<file path="src/rtl/stream_demux_1x2.sv">
// One-to-two stream demultiplexer. Each output port has one registered slot, and a
// per-port counter tracks the beats delivered on that port.
module stream_demux_1x2 #(
    parameter int WIDTH = 32,
    parameter int CNT_W = 8
) (
    input  logic             clk,
    input  logic             rst,
    input  logic [WIDTH-1:0] in_data,
    input  logic             in_sel,
    input  logic             in_valid,
    output logic             in_ready,
    output logic [WIDTH-1:0] a_data,
    output logic             a_valid,
    input  logic             a_ready,
    output logic [WIDTH-1:0] b_data,
    output logic             b_valid,
    input  logic             b_ready,
    output logic [CNT_W-1:0] a_count,
    output logic [CNT_W-1:0] b_count
);

    localparam logic [CNT_W-1:0] CNT_ONE = CNT_W'(1);

    logic [WIDTH-1:0] a_data_q, a_data_d;
    logic [WIDTH-1:0] b_data_q, b_data_d;
    logic             a_valid_q, a_valid_d;
    logic             b_valid_q, b_valid_d;
    logic [CNT_W-1:0] a_count_q, a_count_d;
    logic [CNT_W-1:0] b_count_q, b_count_d;

    logic a_free, b_free;
    logic accept, load_a, load_b;
    logic a_hs, b_hs;

    // A slot is free when it is empty or is being drained in this same cycle.
    assign a_free = !a_valid_q || a_ready;
    assign b_free = !b_valid_q || b_ready;

    // Only the selected slot gates the input, so a stalled head beat holds back
    // everything behind it and input order is preserved.
    assign in_ready = !rst && (in_sel ? a_free : b_free);
    assign accept   = in_valid && in_ready;
    assign load_a   = accept && in_sel;
    assign load_b   = accept && !in_sel;
    assign a_hs     = a_valid_q && a_ready;
    assign b_hs     = b_valid_q && b_ready;

    // NOTE: every signal driven in always_comb is given its hold value first, so no
    // path through the block leaves one unassigned and no latch is inferred.
    always_comb begin
        a_data_d  = a_data_q;
        a_valid_d = a_valid_q;
        a_count_d = a_count_q;
        b_data_d  = b_data_q;
        b_valid_d = b_valid_q;
        b_count_d = b_count_q;

        if (a_hs) begin
            a_valid_d = 1'b0;
            a_count_d = a_count_q + CNT_ONE;
        end
        if (load_a) begin
            a_data_d  = in_data;
            a_valid_d = 1'b1;
        end

        if (b_hs) begin
            b_valid_d = 1'b0;
            b_count_d = b_count_q + CNT_ONE;
        end
        if (load_b) begin
            b_data_d  = in_data;
            b_valid_d = 1'b1;
        end
    end

    // NOTE: state registers use non-blocking assignments, so every flop samples the
    // pre-edge values of the others regardless of statement order.
    always_ff @(posedge clk) begin
        if (rst) begin
            a_data_q  <= '0;
            a_valid_q <= 1'b0;
            a_count_q <= '0;
            b_data_q  <= '0;
            b_valid_q <= 1'b0;
            b_count_q <= '0;
        end else begin
            a_data_q  <= a_data_d;
            a_valid_q <= a_valid_d;
            a_count_q <= a_count_d;
            b_data_q  <= b_data_d;
            b_valid_q <= b_valid_d;
            b_count_q <= b_count_d;
        end
    end

    assign a_data  = a_data_q;
    assign a_valid = a_valid_q;
    assign a_count = a_count_q;
    assign b_data  = b_data_q;
    assign b_valid = b_valid_q;
    assign b_count = b_count_q;

endmodule

</file>
<file path="config.mk">
export PLATFORM = asap7
export DESIGN_NAME = stream_demux_1x2
export DESIGN_NICKNAME = d
export VERILOG_FILES = /design/src/rtl/stream_demux_1x2.sv
export SDC_FILE = /design/constraint.sdc
export NUM_CORES = 1
export LEC_CHECK = 0
export ABC_CLOCK_PERIOD_IN_PS = 210
export BUFFER_PORTS_ARGS = -buffer_cell BUFx2_ASAP7_75t_R
export CAP_MARGIN = 10
export CORE_MARGIN = 1.5
export CORE_UTILIZATION = 47
export CORNER = TC
export DETAILED_ROUTE_END_ITERATION = 16
export GPL_TIMING_DRIVEN = 0
export PLACE_DENSITY = 0.78
export SLEW_MARGIN = 20
export SYNTH_ARGS = -nofsm -noshare
export SYNTH_HDL_FRONTEND = slang
export SYNTH_SLANG_ARGS = --single-unit
</file>
<file path="constraint.sdc">
# times in ps, capacitances in fF
create_clock -name clk -period 210 [get_ports clk]
set_input_delay 10.5 -clock clk [delete_from_list [all_inputs] [get_ports clk]]
set_output_delay 10.5 -clock clk [all_outputs]
set_load 1 [all_outputs]
</file>
<file path="asap7_excerpts/config.mk">
# Some lines of asap7/config.mk
# The design's config.mk overrides what is set with ?=.
export DONT_USE_CELLS          = *x1p*_ASAP7* *xp*_ASAP7*
export DONT_USE_CELLS          += SDF* ICG*
export IO_PLACER_H             ?= M4
export IO_PLACER_V             ?= M5
export MIN_ROUTING_LAYER       ?= M2
export MIN_CLK_ROUTING_LAYER   ?= M4
export MAX_ROUTING_LAYER       ?= M7
</file>
<file path="asap7_excerpts/tech.lef">
# Some lines of asap7/lef/asap7_tech_1x_201209.lef
LAYER M1
  TYPE ROUTING ;
  DIRECTION VERTICAL ;
  PITCH 0.036 ;
  WIDTH 0.018 ;
END M1
LAYER M2
  TYPE ROUTING ;
  DIRECTION HORIZONTAL ;
  WIDTH 0.018 ;
  PITCH 0.045 0.036 ;
END M2
LAYER M3
  TYPE ROUTING ;
  DIRECTION VERTICAL ;
  PITCH 0.036 ;
  WIDTH 0.018 ;
END M3
LAYER M4
  TYPE ROUTING ;
  DIRECTION HORIZONTAL ;
  PITCH 0.048 ;
  WIDTH 0.024 ;
END M4
LAYER M5
  TYPE ROUTING ;
  DIRECTION VERTICAL ;
  PITCH 0.048 ;
  WIDTH 0.024 ;
END M5
LAYER M6
  TYPE ROUTING ;
  DIRECTION HORIZONTAL ;
  PITCH 0.064 ;
  WIDTH 0.032 ;
END M6
LAYER M7
  TYPE ROUTING ;
  DIRECTION VERTICAL ;
  PITCH 0.064 ;
  WIDTH 0.032 ;
  TYPE ROUTING ;
  DIRECTION VERTICAL ;
END M7
# Some lines of asap7/lef/asap7sc7p5t_28_R_1x_220121a.lef
SITE asap7sc7p5t
  CLASS CORE ;
  SIZE 0.054 BY 0.270 ;
END asap7sc7p5t
</file>
<file path="asap7_excerpts/setRC.tcl">
# Some lines of asap7/setRC.tcl
# Resistance in kohm and capacitance in fF, per um of wire. Final timing uses extracted values instead.
set_layer_rc -layer M2 -resistance 4.62311E-02 -capacitance 1.84542E-01
set_layer_rc -layer M3 -resistance 3.63251E-02 -capacitance 1.53955E-01
set_layer_rc -layer M4 -resistance 2.03083E-02 -capacitance 1.89434E-01
set_layer_rc -layer M5 -resistance 1.93005E-02 -capacitance 1.71593E-01
set_layer_rc -layer M6 -resistance 1.18619E-02 -capacitance 1.76146E-01
set_layer_rc -layer M7 -resistance 1.25311E-02 -capacitance 1.47030E-01
set_wire_rc -signal -resistance 3.23151E-02 -capacitance 1.73323E-01
set_wire_rc -clock -resistance 5.13971E-02 -capacitance 1.44549E-01
</file>
<file path="asap7_excerpts/cells.lib">
/* Excerpt of the cell library that the flow read, with its values unchanged. Cells: for some kinds
   of gate, the type with the most instances after synthesis (run 1). It also covers part of the
   worst setup path after synthesis (run 1). Some of that path's arcs have their delay table, in
   full. Of an arc's conditions, only those that set its delay on the path are kept. The other
   tables are samples, cut to their first index points. All files have the units and conditions of
   the first. Other cells, attributes and tables are omitted. */
/* asap7/lib/NLDM/asap7sc7p5t_INVBUF_RVT_TT_nldm_220122.lib.gz */
library (asap7sc7p5t_INVBUF_RVT_TT_nldm_211120) {
  delay_model : table_lookup;
  capacitive_load_unit (1,ff);
  leakage_power_unit : "1pW";
  time_unit : "1ps";
  voltage_unit : "1V";
  nom_temperature : 25;
  nom_voltage : 0.7;
  operating_conditions (PVT_0P7V_25C) {
    process : 1;
    temperature : 25;
    voltage : 0.7;
  }
  cell (INVx1_ASAP7_75t_R) {
    area : 0.04374;
    leakage_power () {
      value : 51.1588;
    }
    pin (Y) {
      direction : output;
      function : "!A";
    }
    pin (A) {
      direction : input;
      capacitance : 0.619928;
    }
  }
}
/* asap7/lib/NLDM/asap7sc7p5t_OA_RVT_TT_nldm_211120.lib.gz */
library (asap7sc7p5t_OA_RVT_TT_nldm_211120) {
  lu_table_template (delay_template_7x7_x1) {
    variable_1 : input_net_transition;
    variable_2 : total_output_net_capacitance;
  }
  power_lut_template (power_template_7x7_x1) {
    variable_1 : input_transition_time;
    variable_2 : total_output_net_capacitance;
  }
  cell (OA211x2_ASAP7_75t_R) {
    area : 0.11664;
    leakage_power () {
      value : 158.446;
    }
    pin (Y) {
      direction : output;
      function : "(A1 * B * C) + (A2 * B * C)";
      timing () {
        related_pin : "B";
        timing_sense : positive_unate;
        timing_type : combinational;
        when : "(A1 * !A2 * C)";
        cell_rise (delay_template_7x7_x1) {
          index_1 ("5, 10, 20, 40, 80, 160, 320");
          index_2 ("1.44, 2.88, 5.76, 11.52, 23.04, 46.08, 92.16");
          values ( \
            "26.8818, 31.0281, 37.9467, 50.1632, 73.3095, 118.95, 209.947", \
            "28.1596, 32.3016, 39.224, 51.4423, 74.5994, 120.24, 211.237", \
            "30.5514, 34.6914, 41.607, 53.8302, 76.9886, 122.632, 213.629", \
            "35.2752, 39.3389, 46.2939, 58.5393, 81.6918, 127.335, 218.341", \
            "41.9264, 46.1961, 53.2508, 65.6439, 88.9359, 134.556, 225.561", \
            "51.2386, 55.7007, 62.8966, 75.3575, 98.6888, 144.629, 235.633", \
            "61.6495, 66.6284, 74.2375, 86.9493, 110.284, 155.894, 247.075" \
          );
        }
      }
      internal_power () {
        related_pin : "C";
        when : "(!A1 * A2 * B)";
        rise_power (power_template_7x7_x1) {
          index_1 ("5, 10, 20");
          index_2 ("1.44, 2.88");
          values ( \
            "0.182451, 0.188444", \
            "0.18054, 0.186668", \
            "0.179179, 0.184837" \
          );
        }
      }
    }
    pin (A1) {
      direction : input;
      capacitance : 0.488092;
    }
    pin (A2) {
      direction : input;
      capacitance : 0.516908;
    }
    pin (B) {
      direction : input;
      capacitance : 0.393812;
    }
    pin (C) {
      direction : input;
      capacitance : 0.404454;
    }
  }
}
/* asap7/lib/NLDM/asap7sc7p5t_SEQ_RVT_TT_nldm_220123.lib */
library (asap7sc7p5t_SEQ_RVT_TT_nldm_220123) {
  power_lut_template (passive_power_template_7x1) {
    variable_1 : input_transition_time;
  }
  cell (DFFHQNx1_ASAP7_75t_R) {
    area : 0.2916;
    leakage_power () {
      value : 229.737;
    }
    pin (QN) {
      direction : output;
      function : "IQN";
    }
    pin (CLK) {
      direction : input;
      capacitance : 0.474736;
      internal_power () {
        when : "(!D * !QN)";
        fall_power (passive_power_template_7x1) {
          index_1 ("5, 10, 20");
          values ( \
            "0.573837, 0.570405, 0.564506" \
          );
        }
      }
    }
    pin (D) {
      direction : input;
      capacitance : 0.558822;
    }
    ff (IQN,IQNN) {
      clocked_on : "CLK";
      next_state : "!D";
    }
  }
}
/* asap7/lib/NLDM/asap7sc7p5t_SIMPLE_RVT_TT_nldm_211120.lib.gz */
library (asap7sc7p5t_SIMPLE_RVT_TT_nldm_211120) {
  lu_table_template (delay_template_7x7_x1) {
    variable_1 : input_net_transition;
    variable_2 : total_output_net_capacitance;
  }
  cell (AND3x1_ASAP7_75t_R) {
    area : 0.08748;
    leakage_power () {
      value : 100.76;
    }
    pin (Y) {
      direction : output;
      function : "(A * B * C)";
    }
    pin (A) {
      direction : input;
      capacitance : 0.589755;
    }
    pin (B) {
      direction : input;
      capacitance : 0.553015;
    }
    pin (C) {
      direction : input;
      capacitance : 0.55229;
    }
  }
  cell (NAND2x1_ASAP7_75t_R) {
    area : 0.08748;
    leakage_power () {
      value : 91.2355;
    }
    pin (Y) {
      direction : output;
      function : "(!A) + (!B)";
      timing () {
        related_pin : "B";
        timing_sense : negative_unate;
        timing_type : combinational;
        cell_rise (delay_template_7x7_x1) {
          index_1 ("5, 10, 20, 40, 80, 160, 320");
          index_2 ("0.72, 1.44, 2.88, 5.76, 11.52, 23.04, 46.08");
          values ( \
            "8.419, 11.4826, 17.3441, 28.825, 51.5979, 97.0323, 187.847", \
            "10.162, 13.1686, 19.0423, 30.5922, 53.3917, 98.8044, 189.635", \
            "13.3084, 16.7799, 22.6515, 34.1504, 57.0868, 102.469, 193.251", \
            "17.7759, 22.5123, 29.8862, 41.8162, 64.6018, 110.272, 200.694", \
            "24.1527, 30.6965, 40.686, 55.8825, 79.3889, 124.63, 215.237", \
            "33.4962, 42.2914, 56.0224, 77.1194, 108.249, 155.287, 246.146", \
            "47.5216, 58.9688, 78.0247, 106.629, 149.89, 212.137, 307.112" \
          );
        }
      }
    }
    pin (A) {
      direction : input;
      capacitance : 0.990183;
    }
    pin (B) {
      direction : input;
      capacitance : 0.990331;
    }
  }
  cell (OR4x1_ASAP7_75t_R) {
    area : 0.10206;
    pin (Y) {
      direction : output;
      function : "(A) + (B) + (C) + (D)";
      timing () {
        related_pin : "D";
        timing_sense : positive_unate;
        timing_type : combinational;
        cell_fall (delay_template_7x7_x1) {
          index_1 ("5, 10, 20, 40, 80, 160, 320");
          index_2 ("0.72, 1.44, 2.88, 5.76, 11.52, 23.04, 46.08");
          values ( \
            "36.674, 40.7448, 47.3437, 58.3922, 78.1093, 115.792, 190.54", \
            "37.6846, 41.7428, 48.3407, 59.393, 79.099, 116.809, 191.546", \
            "39.549, 43.6281, 50.2253, 61.2706, 80.98, 118.685, 193.412", \
            "42.9612, 47.0284, 53.5922, 64.6341, 84.3385, 122.039, 196.768", \
            "47.8582, 52.0525, 58.8766, 70.0989, 89.9795, 127.712, 202.461", \
            "54.7942, 59.236, 66.3184, 77.8726, 98.0583, 136.125, 210.858", \
            "65.7483, 70.5089, 78.165, 90.1969, 110.737, 148.931, 224.166" \
          );
        }
      }
    }
    pin (A) {
      direction : input;
      capacitance : 0.596175;
    }
    pin (B) {
      direction : input;
      capacitance : 0.551855;
    }
    pin (C) {
      direction : input;
      capacitance : 0.547777;
    }
    pin (D) {
      direction : input;
      capacitance : 0.567232;
    }
  }
}
</file>
# After elaboration in Yosys (flattened, before gate mapping)
# Cells that the tools add are included.
# Widths: inputs -> output; s select.
[classes] addsub=2 muxes=5 reduce_logical=14
[ops] op="$add 8x1->8 const B" count=2
[ops] op="$logic_and 1x1->1" count=6
[ops] op="$mux 1" count=5
[ops] op="$logic_not 1->1" count=4
[ops] op="$reduce_bool 2->1" count=2
[ops] op="$logic_or 1x1->1" count=2
[word_totals] register_bits=82 input_bits=38 output_inout_bits=83 wordCells=27

# Longest topological paths before layout
# Gate-level depths: netlist (run 1).
[depth] ltp_word=7 ltp_mapped=6 depth_no_buf=4

# Least setup slack after synthesis (run 1)
# OpenSTA, ideal clock, no wires.
[synth_timing] path_kind="register to register" startpoint="register a_valid_q (netlist: a_valid)" endpoint="register a_data_q[10] (netlist: a_data[10])" setup_ps=20.1 arrival_ps=205.3 required_time_ps=189.9 setup_slack_ps=-15.4 path_stages_with_launch=7 n_path_buf=2 synth_period_minus_slack_ps=225.4 cell_sequence="DFFHQNx1 -> NOR2x1 -> OR4x1 -> BUFx6f -> BUFx6f -> NAND2x1 -> OA211x2"
[synth_via] elab_chain_len=6
[synth_lines] element="from (decl)" line="27" rtl="logic a_valid_q, a_valid_d;"
[synth_lines] element="from (signal assigned)" line="90" rtl="a_valid_q <= a_valid_d;"
[synth_lines] element="$logic_not 1->1" line="37" rtl="assign a_free = !a_valid_q || a_ready;"
[synth_lines] element="$logic_or 1x1->1" line="37"
[synth_lines] element="$mux 1" line="42" rtl="assign in_ready = !rst && (in_sel ? a_free : b_free);"
[synth_lines] element="$logic_and 1x1->1" line="42"
[synth_lines] element="$logic_and 1x1->1" line="43" rtl="assign accept = in_valid && in_ready;"
[synth_lines] element="$logic_and 1x1->1" line="44" rtl="assign load_a = accept && in_sel;"
[synth_lines] element="to (signal assigned)" line="89" rtl="a_data_q <= a_data_d;"
[synth_lines] element="to (decl)" line="25" rtl="logic [WIDTH-1:0] a_data_q, a_data_d;"
# Every way passes these cells.
# A chain may end at the register's enable or synchronous reset.

# Worst setup path in the final report (run 1)
[layout_timing] startpoint="register b_valid_q (netlist: b_valid)" endpoint="register b_data_q[19] (netlist: b_data[19])"
[layout_via] elab_chain_len=6
[layout_lines] element="from (decl)" line="28" rtl="logic b_valid_q, b_valid_d;"
[layout_lines] element="from (signal assigned)" line="93" rtl="b_valid_q <= b_valid_d;"
[layout_lines] element="$logic_not 1->1" line="38" rtl="assign b_free = !b_valid_q || b_ready;"
[layout_lines] element="$logic_or 1x1->1" line="38"
[layout_lines] element="$mux 1" line="42"
[layout_lines] element="$logic_and 1x1->1" line="42"
[layout_lines] element="$logic_and 1x1->1" line="43"
[layout_lines] element="$logic_and 1x1->1" line="45" rtl="assign load_b = accept && !in_sel;"
[layout_lines] element="to (signal assigned)" line="92" rtl="b_data_q <= b_data_d;"
[layout_lines] element="to (decl)" line="26" rtl="logic [WIDTH-1:0] b_data_q, b_data_d;"
# Every way passes these cells.

# The excerpt's cells in the synthesized netlist (run 1)
[synth_cell_usage] lib_cell="INVx1" count=87 total_area_um2=3.805
[synth_cell_usage] lib_cell="DFFHQNx1" count=82 total_area_um2=23.911
[synth_cell_usage] lib_cell="NAND2x1" count=70 total_area_um2=6.124
[synth_cell_usage] lib_cell="OA211x2" count=66 total_area_um2=7.698
[synth_cell_usage] lib_cell="AND3x1" count=12 total_area_um2=1.050
[synth_cell_usage] lib_cell="OR4x1" count=6 total_area_um2=0.612
[synth_cell_usage] lib_cell="types not in the excerpt (13)" count=58 total_area_um2=5.861
[synth_cell_usage] lib_cell="all cells" count=381 total_area_um2=49.062

# Worst setup path after synthesis (run 1), arc by arc
# OpenSTA, ideal clock, no wires.
[synth_launch] path_kind="register to register" launch_clk_at_ps=0.0
[synth_path_arcs] lib_cell="DFFHQNx1" arc="CLK -> QN" edge_in_out="rise -> rise" input_slew_ps=0.0 fanout=3 output_load_fF=2.08 arc_delay_ps=53.5 t_out_ps=53.5
[synth_path_arcs] lib_cell="NOR2x1" arc="A -> Y" edge_in_out="rise -> fall" input_slew_ps=30.3 fanout=3 output_load_fF=2.11 arc_delay_ps=21.9 t_out_ps=75.4
[synth_path_arcs] lib_cell="OR4x1" arc="D -> Y" edge_in_out="fall -> fall" input_slew_ps=23.9 fanout=1 output_load_fF=1.20 arc_delay_ps=42.9 t_out_ps=118.3
[synth_path_arcs] lib_cell="BUFx6f" arc="A -> Y" edge_in_out="fall -> fall" input_slew_ps=17.5 fanout=10 output_load_fF=9.46 arc_delay_ps=25.0 t_out_ps=143.4
[synth_path_arcs] lib_cell="BUFx6f" arc="A -> Y" edge_in_out="fall -> fall" input_slew_ps=15.5 fanout=10 output_load_fF=9.90 arc_delay_ps=24.6 t_out_ps=168.0
[synth_path_arcs] lib_cell="NAND2x1" arc="B -> Y" edge_in_out="fall -> rise" input_slew_ps=16.0 fanout=1 output_load_fF=0.39 arc_delay_ps=10.6 t_out_ps=178.5
[synth_path_arcs] lib_cell="OA211x2" arc="B -> Y" edge_in_out="rise -> rise" input_slew_ps=14.8 fanout=1 output_load_fF=0.56 arc_delay_ps=26.8 t_out_ps=205.3
[synth_capture] arrival_ps=205.3 required_time_ps=189.9 setup_slack_ps=-15.4

==> results of run 1 <==
-- cell type report --
class	instances	area [um2]	area share
sequential	82	23.9	0.338
timing repair buffer	216	16.2	0.229
inverter	87	3.86	0.0545
buffer	24	3.05	0.0430
clock inverter	1	0.0729	0.00103
clock buffer	14	1.33	0.0187
multi-input combinational	188	20.2	0.285
tap	74	2.16	0.0305
-- registers in the layout, summed over array words and instances, names as in the netlist --
signal	flops
a_data	32
b_data	32
a_count	8
b_count	8
a_valid	1
b_valid	1
-- power groups by stage --
| stage | Combinational [mW] | Clock [mW] | Sequential (mW) |
|---|---|---|---|
| finish | 0.157 | 0.252 | 0.501 |
| global placement | 0.127 | 0 | 0.521 |
| detailed placement | 0.128 | 0 | 0.522 |
| global route | 0.166 | 0.267 | 0.502 |
| floorplan | 0.0812 | 0 | 0.520 |
| CTS | 0.154 | 0.253 | 0.501 |
-- worst paths after layout --
path	from	end	slack, ps
min	b_ready	b_valid$_SDFFE_PP0P_	4
min reg2reg	b_count[5]$_SDFFE_PP0P_	b_count[5]$_SDFFE_PP0P_	67
max	b_valid$_SDFFE_PP0P_	b_data[19]$_SDFFE_PP0P_	-31
max reg2reg	b_valid$_SDFFE_PP0P_	b_data[19]$_SDFFE_PP0P_	-31
-- per-layer routing --
metal	wire length, um	up-vias	global-route usage
M1	-	1667	-
M2	457	2105	0.173
M3	561	247	0.161
M4	126	65	0.0401
M5	49	2	0.0242
M6	0	0	0
M7	0	-	0
-- cell families after synthesis --
group / after synthesis / share of synthesized area
buffers and inverters: 111 / 0.126
AND/OR/NAND/NOR: 108 / 0.196
XOR/XNOR: 3 / 0.00981
AO/OA/AOI/OAI: 77 / 0.182
flip-flops: 82 / 0.487
-- Yosys cell counts (all sizes together) --
cell,instances,share of area
OR5,2,0.0048
XNOR2,3,0.0098
AND3,12,0.021
AO21,2,0.0036
AND2,3,0.0053
OR3,6,0.011
OA211,66,0.16
NAND2,70,0.12
OR2,7,0.012
NOR2,2,0.0036
OR4,6,0.012
INV,87,0.078
AOI21,2,0.0048
OA21,1,0.0021
BUF,24,0.048
DFFHQN,82,0.49
OAI21,6,0.014
-- what timing repair did --
item / CTS / global route
resized for setup: 2 / 13
gates cloned: 0 / 1
hold buffers: 76 / 4
hold endpoints to repair: 73 / 6
pin swaps: 6 / 6
setup endpoints to repair: 69 / 78
setup buffers: 14 / 1
-- per-stage QoR --
stage / utilization / instance area [um2] / worst slack [ps]
5_1_grt: 0.698 / 70.8 / -36.0
2_1_floorplan: - / 50.8 / -10.9
3_5_place_dp: 0.609 / 61.7 / -29.3
3_3_place_gp: 0.609 / 61.7 / -24.5
4_1_cts: 0.690 / 70.0 / -23.7
6_report: 0.698 / 70.8 / -31.0
-- critical path, stage by stage, from the launching register on --
cell,delay [ps]
DFFHQNx1,70
NOR2x1,17
OR4x1,42
BUFx6f,29
BUFx12f,26
NAND2x2,14
OA211x2,27
==> flow_metrics.env, run 1 <==
export IMPL_status="finished, violations left"
export IMPL_violations="negative setup slack"
export IMPL_cts_buffer_depth=2
export IMPL_setup_slack_ps=-31.0
export IMPL_ys_ff_latch=82
export IMPL_gp_congestion=0.541
export IMPL_drcViolationCount=0
export IMPL_io_pins=121
export IMPL_fp_row_count=37
export IMPL_drive_gt1_frac=0.585
export IMPL_rsz0062_at_grt="yes"
export IMPL_firstDrtPassIters=3
export IMPL_cp_arrival_ps=294
export IMPL_fp_dieW_um=13.2
export IMPL_clockRootBuffer="BUFx2"
export IMPL_die_h_um=13.2
export IMPL_reg2reg_depth=6
export IMPL_hp_class="in2reg"
export IMPL_port_buffers=120
export IMPL_ant_nets=0
export IMPL_syn_cell_area_um2=49.1
export IMPL_yosysUniqueCellTypes=19
export IMPL_power_total_mw=0.910
export IMPL_finalNetCount=646
export IMPL_synth_warnings=1
export IMPL_finalClockSkew_ps=5.73
export IMPL_synth_cells=381
export IMPL_crit_required_ps=263
export IMPL_clk_insertion_delay_late_ps=65
export IMPL_p_sw_mw=0.230
export IMPL_routed_wl_mm=1.19
export IMPL_max_cap_violations=0
export IMPL_worst_path_max_fanout=10
export IMPL_drt_iter0_drc=75
export IMPL_syn_to_final_growth_pct=44.4
export IMPL_pwr_share_clk=0.277
export IMPL_final_common_cell="BUFx2"
export IMPL_seq_power_share=0.551
export IMPL_final_cell_mix="218 x BUFx2, 85 x INVx1, 82 x DFFHQNx1"
export IMPL_via_per_inst=5.96
export IMPL_grtUsageTotal=0.0815
export IMPL_fmax_mhz=4150
export IMPL_vias=4086
export IMPL_routedWlPerCell_um=1.74
export IMPL_period_share=1.15
export IMPL_startpoint_type="flop"
export IMPL_layout_cells_non_filler=686
export IMPL_finalHoldViolCount=0
export IMPL_holdWs_ps=3.84
export IMPL_synthesis_nets=419
export IMPL_hpwl_um=843
export IMPL_htreeDepth=3
export IMPL_yosysSeqAreaShare=0.487
export IMPL_grt_pass1_wl_mm=1.89
export IMPL_cts_inserted_buffers=9
export IMPL_period_minus_slack_ps=241
export IMPL_power_share_combinational=0.173
export IMPL_tightestPinTransition_ps=54.7
export IMPL_setup_viol=73
export IMPL_cts_tree="built"
export IMPL_slew_headroom=0.829
export IMPL_whs_path_depth=5
export IMPL_clkTransAtPathRegs_ps=35
export IMPL_dieArea_um2=175
export IMPL_dp_cells=575
export IMPL_fillers=506
export IMPL_slew_violations=0
export IMPL_path_class="reg2reg"
export IMPL_endpoint_kind="flop"
export IMPL_irDropWorstVdd_uv=5880
export IMPL_start_util=0.484
export IMPL_clock_sinks=82
export IMPL_diodes=0
export IMPL_grt_overflow_total=0
export IMPL_grt_start_max_net_pins=13
export IMPL_core_area_um2=101
export IMPL_power_leakage_nw=71.3
export IMPL_final_setup_tns_ps=-1565
export IMPL_intPower_mw=0.680
export IMPL_avgSynthCellArea_um2=0.129
export IMPL_power_density_mw_per_mm2=12800
export IMPL_sw_frac_of_total=0.253
export IMPL_grt_pass1_vias=3958
Note: power is estimated with default switching activity, not from simulation.
==> run 2, diff against run 1 <==
MAX_ROUTING_LAYER = M5   (was not set)
SETUP_SLACK_MARGIN = 50.0   (was not set)
==> flow_metrics.env, run 2 (synthesized netlist as in run 1, its figures left out) <==
export IMPL_hp_class="in2reg"
export IMPL_setup_slack_ps=-29.7
export IMPL_gp_congestion=0.587
export IMPL_slew_headroom=0.839
export IMPL_power_leakage_nw=98.3
export IMPL_critPathSlowestCell="DFFHQNx1"
export IMPL_final_common_cell="BUFx3"
export IMPL_top_layer_used="M5"
export IMPL_fillers=403
export IMPL_cts_tree="built"
export IMPL_io_pins=121
export IMPL_routedWlPerCell_um=2.03
export IMPL_clock_sinks=82
export IMPL_clkTransAtPathRegs_ps=45
export IMPL_hpwl_um=856
export IMPL_holdWs_ps=1.92
export IMPL_core_area_um2=101
export IMPL_clockRootBuffer="BUFx2"
export IMPL_fp_dieW_um=13.2
export IMPL_tightestPinTransition_ps=51.4
export IMPL_grt_pass1_vias=4471
export IMPL_rsz0062_at_grt="yes"
export IMPL_dieArea_um2=175
export IMPL_endpoint_kind="flop"
export IMPL_dr_wl_m3_um=825
export IMPL_clk_insertion_delay_late_ps=68
export IMPL_die_h_um=13.2
export IMPL_firstDrtPassIters=4
export IMPL_period_share=1.14
export IMPL_max_cap_violations=0
export IMPL_startpoint_type="flop"
export IMPL_crit_required_ps=267
export IMPL_drcViolationCount=0
export IMPL_crit_family="simple AND/OR/NAND/NOR gates"
export IMPL_htreeDepth=3
export IMPL_finalClockSkew_ps=6.19
export IMPL_grt_overflow_total=0
export IMPL_drive_gt1_frac=0.666
export IMPL_critical_path_buf_inv_count=2
export IMPL_finalNetCount=754
export IMPL_violations="negative setup slack"
export IMPL_fmax_mhz=4170
export IMPL_crit_chain="NOR2x1 -> OR4x1 -> BUFx6f -> BUFx12f -> NAND2x1 -> OA211x2"
export IMPL_final_cell_mix="201 x BUFx3, 140 x BUFx2, 82 x INVx1, 82 x DFFHQNx1, 66 x OA211x2"
export IMPL_grt_start_max_net_pins=14
export IMPL_cp_arrival_ps=297
export IMPL_finalHoldViolCount=0
export IMPL_cts_buffer_depth=2
export IMPL_final_area_um2=83.3
export IMPL_cts_inserted_buffers=9
export IMPL_period_minus_slack_ps=240
export IMPL_path_class="reg2reg"
export IMPL_slew_violations=0
export IMPL_vias=4813
export IMPL_slowest_delay_ps=65
export IMPL_grt_pass1_wl_mm=2.18
export IMPL_grtUsageTotal=0.124
export IMPL_worst_path_max_fanout=10
export IMPL_status="finished, violations left"
export IMPL_setup_viol=77
export IMPL_diodes=0
export IMPL_ant_nets=0
export IMPL_via_per_inst=6.05
export IMPL_wl_m4_um=151
export IMPL_port_buffers=120
export IMPL_fp_row_count=37
export IMPL_syn_to_final_growth_pct=69.7
export IMPL_routed_wl_mm=1.61
export IMPL_irDropWorstVdd_uv=6270
export IMPL_placed_cell_area_um2=61.7
export IMPL_start_util=0.484
export IMPL_drt_m2_wl_um=573
export IMPL_drt_iter0_drc=68
export IMPL_power_density_mw_per_mm2=12400
-- run 2: cell types whose count changed in the layout (fill, tap and decap cells not counted), sizes merged --
| cell | change |
|---|---|
| BUF | +108 |
| INV | +1 |
-- run 2: tightest hold or removal path, cell delays in order --
cell	delay, ps
BUFx2	15
BUFx2	17
BUFx2	18
OA211x2	31
-- run 2: power breakdown --
part | switching, mW | internal (mW) | total, mW
clock | 0.167 | 0.147 | 0.314
sequential | 0.0122 | 0.484 | 0.497
combinational | 0.0881 | 0.136 | 0.224
-- run 2: final cells by class --
type	count	area, um2	share of cell area
Timing Repair Buffer	324	27.5	0.330
Sequential cell	82	23.9	0.287
Multi-Input combinational cell	188	20.9	0.251
Inverter	87	3.89	0.0468
Buffer	24	3.08	0.0369
Tap cell	74	2.16	0.0259
Clock buffer	14	1.69	0.0203
Clock inverter	2	0.146	0.00175
-- run 2: through the flow --
stage	instances	worst slack (ps)	setup TNS (ps)	util	power (mW)
floorplan	381	-10.9	-515	-	0.602
global placement	575	-24.4	-1252	0.609	0.648
detailed placement	575	-24.8	-1254	0.609	0.650
CTS	750	-24.0	-1344	0.771	1.00
global route	795	-35.2	-2112	0.821	1.06
finish	795	-29.7	-1677	0.821	1.04
-- run 2: worst paths after layout --
path	startpoint	to	slack, ps	depth (start not counted)
max	a_valid$_SDFFE_PP0P_	a_data[23]$_SDFFE_PP0P_	-30	6
min	in_data[4]	a_data[4]$_SDFFE_PP0P_	2	4
max reg2reg	a_valid$_SDFFE_PP0P_	a_data[23]$_SDFFE_PP0P_	-30	6
min reg2reg	b_count[3]$_SDFFE_PP0P_	b_count[3]$_SDFFE_PP0P_	72	2
-- run 2: per-layer routing --
metal  track usage  up-vias
M4          0.0336       67
M3           0.200      297
M7               -        -
M2           0.199     2565
M6               -        0
M5          0.0299        0
M1               -     1884
-- run 2: what timing repair did --
| item | CTS | global route |
|---|---|---|
| setup buffers | 80 | 36 |
| endpoints found under the hold margin | 73 | 10 |
| setup endpoints to repair | 162 | 164 |
| gates cloned | 3 | 1 |
| pin swaps | 18 | 16 |
| hold buffers | 76 | 8 |
| gates resized for setup | 98 | 23 |
==> run 3, diff against run 2 <==
CTS_CLUSTER_SIZE = 24   (was not set)
PLACE_DENSITY = not set   (was 0.78)
PLACE_DENSITY_LB_ADDON = 0.3   (was not set)
SKIP_LAST_GASP = 1   (was not set)
==> flow_metrics.env, run 3 (synthesized netlist as in run 1, its figures left out) <==
export IMPL_status="finished, violations left"
export IMPL_violations="negative setup slack"
export IMPL_fillers=451
export IMPL_finalNetCount=735
export IMPL_grt_pass1_vias=4377
export IMPL_htreeDepth=3
export IMPL_fp_row_count=37
export IMPL_worst_path_max_fanout=6
export IMPL_drt_iter0_drc=109
export IMPL_routed_wl_mm=1.42
export IMPL_via_per_inst=5.92
export IMPL_diodes=0
export IMPL_clkTransAtPathRegs_ps=40
export IMPL_tightestPinTransition_ps=54.4
export IMPL_power_density_mw_per_mm2=12000
export IMPL_crit_required_ps=262
export IMPL_start_util=0.484
export IMPL_firstDrtPassIters=3
export IMPL_post_place_ws_ps=-23.7
export IMPL_vias=4588
export IMPL_die_h_um=13.2
export IMPL_power_leakage_nw=96.6
export IMPL_utilization=0.812
export IMPL_grt_overflow_total=0
export IMPL_endpoint_kind="flop"
export IMPL_cp_arrival_ps=293
export IMPL_slew_violations=0
export IMPL_max_cap_violations=0
export IMPL_ant_nets=0
export IMPL_io_pins=121
export IMPL_holdWs_ps=6.60
export IMPL_fp_dieW_um=13.2
export IMPL_cts_inserted_buffers=9
export IMPL_grtUsagem2=0.190
export IMPL_final_common_cell="BUFx3"
export IMPL_clk_insertion_delay_late_ps=65
export IMPL_setup_viol=79
export IMPL_drive_gt1_frac=0.673
export IMPL_rr_endpoint="a_data[7]$_SDFFE_PP0P_"
export IMPL_period_share=1.15
export IMPL_rrSetupSlack_ps=-31
export IMPL_grt_util_m3=0.194
export IMPL_dieArea_um2=175
export IMPL_path_class="reg2reg"
export IMPL_hp_class="in2reg"
export IMPL_gp_congestion=0.565
export IMPL_setup_slack_ps=-31.0
export IMPL_reg2reg_depth=6
export IMPL_grt_use_m4=0.0264
export IMPL_final_cell_mix="185 x BUFx3, 134 x BUFx2, 82 x INVx1, 82 x DFFHQNx1, 66 x OA211x2"
export IMPL_hpwl_um=820
export IMPL_finalHoldViolCount=0
export IMPL_port_buffers=120
export IMPL_cts_buffer_depth=2
export IMPL_crit_chain="NOR2x1 -> OR4x1 -> BUFx6f -> BUFx12f -> NAND2x2 -> OA211x2"
export IMPL_rsz0062_at_grt="yes"
export IMPL_slew_headroom=0.830
export IMPL_grt_start_max_net_pins=13
export IMPL_period_minus_slack_ps=241
export IMPL_crit_end="a_data[7]$_SDFFE_PP0P_"
export IMPL_syn_to_final_growth_pct=67.8
export IMPL_slowest_delay_ps=64
export IMPL_clock_sinks=82
export IMPL_startpoint_type="flop"
export IMPL_cts_tree="built"
export IMPL_clockRootBuffer="BUFx2"
export IMPL_finalClockSkew_ps=6.92
export IMPL_drcViolationCount=0
export IMPL_core_area_um2=101
export IMPL_critPathSlowestCell="DFFHQNx1"
export IMPL_startpoint="a_valid$_SDFFE_PP0P_"
export IMPL_routedWlPerCell_um=1.83
export IMPL_irDropWorstVdd_uv=5510
export IMPL_grt_busiest_layer="M3"
export IMPL_fmax_mhz=4150
export IMPL_grt_pass1_wl_mm=2.12
export IMPL_r2r_start="a_valid$_SDFFE_PP0P_"
export IMPL_grtUsageTotal=0.119
==> run 3: changes by cell type in the layout (fill, tap and decap cells not counted), sizes merged <==
cell,before,now
BUF,362,344
INV,89,87
==> run 3: layout make-up <==
type	instances	area, um2	area share
repair buffers	305	26.1	0.317
plain buffers	24	3.13	0.0381
multi-input cells	188	21.6	0.262
well taps	74	2.16	0.0262
clock buffers	15	1.53	0.0186
flip-flops and latches	82	23.9	0.290
inverters	87	3.91	0.0475
==> run 3: through the flow <==
step / std cells / TNS, ps / total power [mW] / instance area [um2]
after global routing: 775 / -2131 / 1.01 / 82.3
after floorplan: 381 / -515 / 0.602 / 50.8
after detailed placement: 575 / -1206 / 0.649 / 61.7
after global placement: 575 / -1222 / 0.648 / 61.7
after CTS: 747 / -1161 / 0.961 / 78.0
final: 775 / -1652 / 0.984 / 82.3
==> run 3: repair_timing <==
action                     4_1_cts  5_1_grt
resized for setup               96       37
cloned                           2        3
hold buffers                    76        0
hold endpoints to repair        72        0
setup buffers                   79       25
pin swaps                       21       17
setup endpoints to repair      162      164
==> run 3: per-layer routing <==
| metal | wire, um | vias to the layer above | part of all wire |
|---|---|---|---|
| M1 | - | 1845 | - |
| M2 | 500 | 2381 | 0.35 |
| M3 | 750 | 291 | 0.53 |
| M4 | 108 | 71 | 0.076 |
| M5 | 59 | 0 | 0.042 |
| M6 | 0 | 0 | 0 |
| M7 | 0 | - | 0 |
==> run 3: worst max-delay path, delay by kind of cell (launching register included) <==
kind                   cells  cell delay, ps
AOI/OAI and AO/OA          1              27
buffers and inverters      2              56
and+or+nand+nor            3              76
DFF                        1              64
==> run 3: worst min-delay path by stage <==
stage,start,end,depth (start not counted)
finish,in_data[30],b_data[30]$_SDFFE_PP0P_,4
global route,in_data[9],b_data[9]$_SDFFE_PP0P_,4
CTS,in_data[5],b_data[5]$_SDFFE_PP0P_,4
detailed placement,rst,b_valid$_SDFFE_PP0P_,2
global placement,rst,b_valid$_SDFFE_PP0P_,2
floorplan,rst,b_valid$_SDFFE_PP0P_,1
==> run 3: where the power goes <==
part	leakage (nW)	switching (mW)	internal [mW]
registers	18.2	0.0120	0.485
logic	76.7	0.0853	0.134
clock network	1.77	0.151	0.117
total	96.6	0.249	0.735
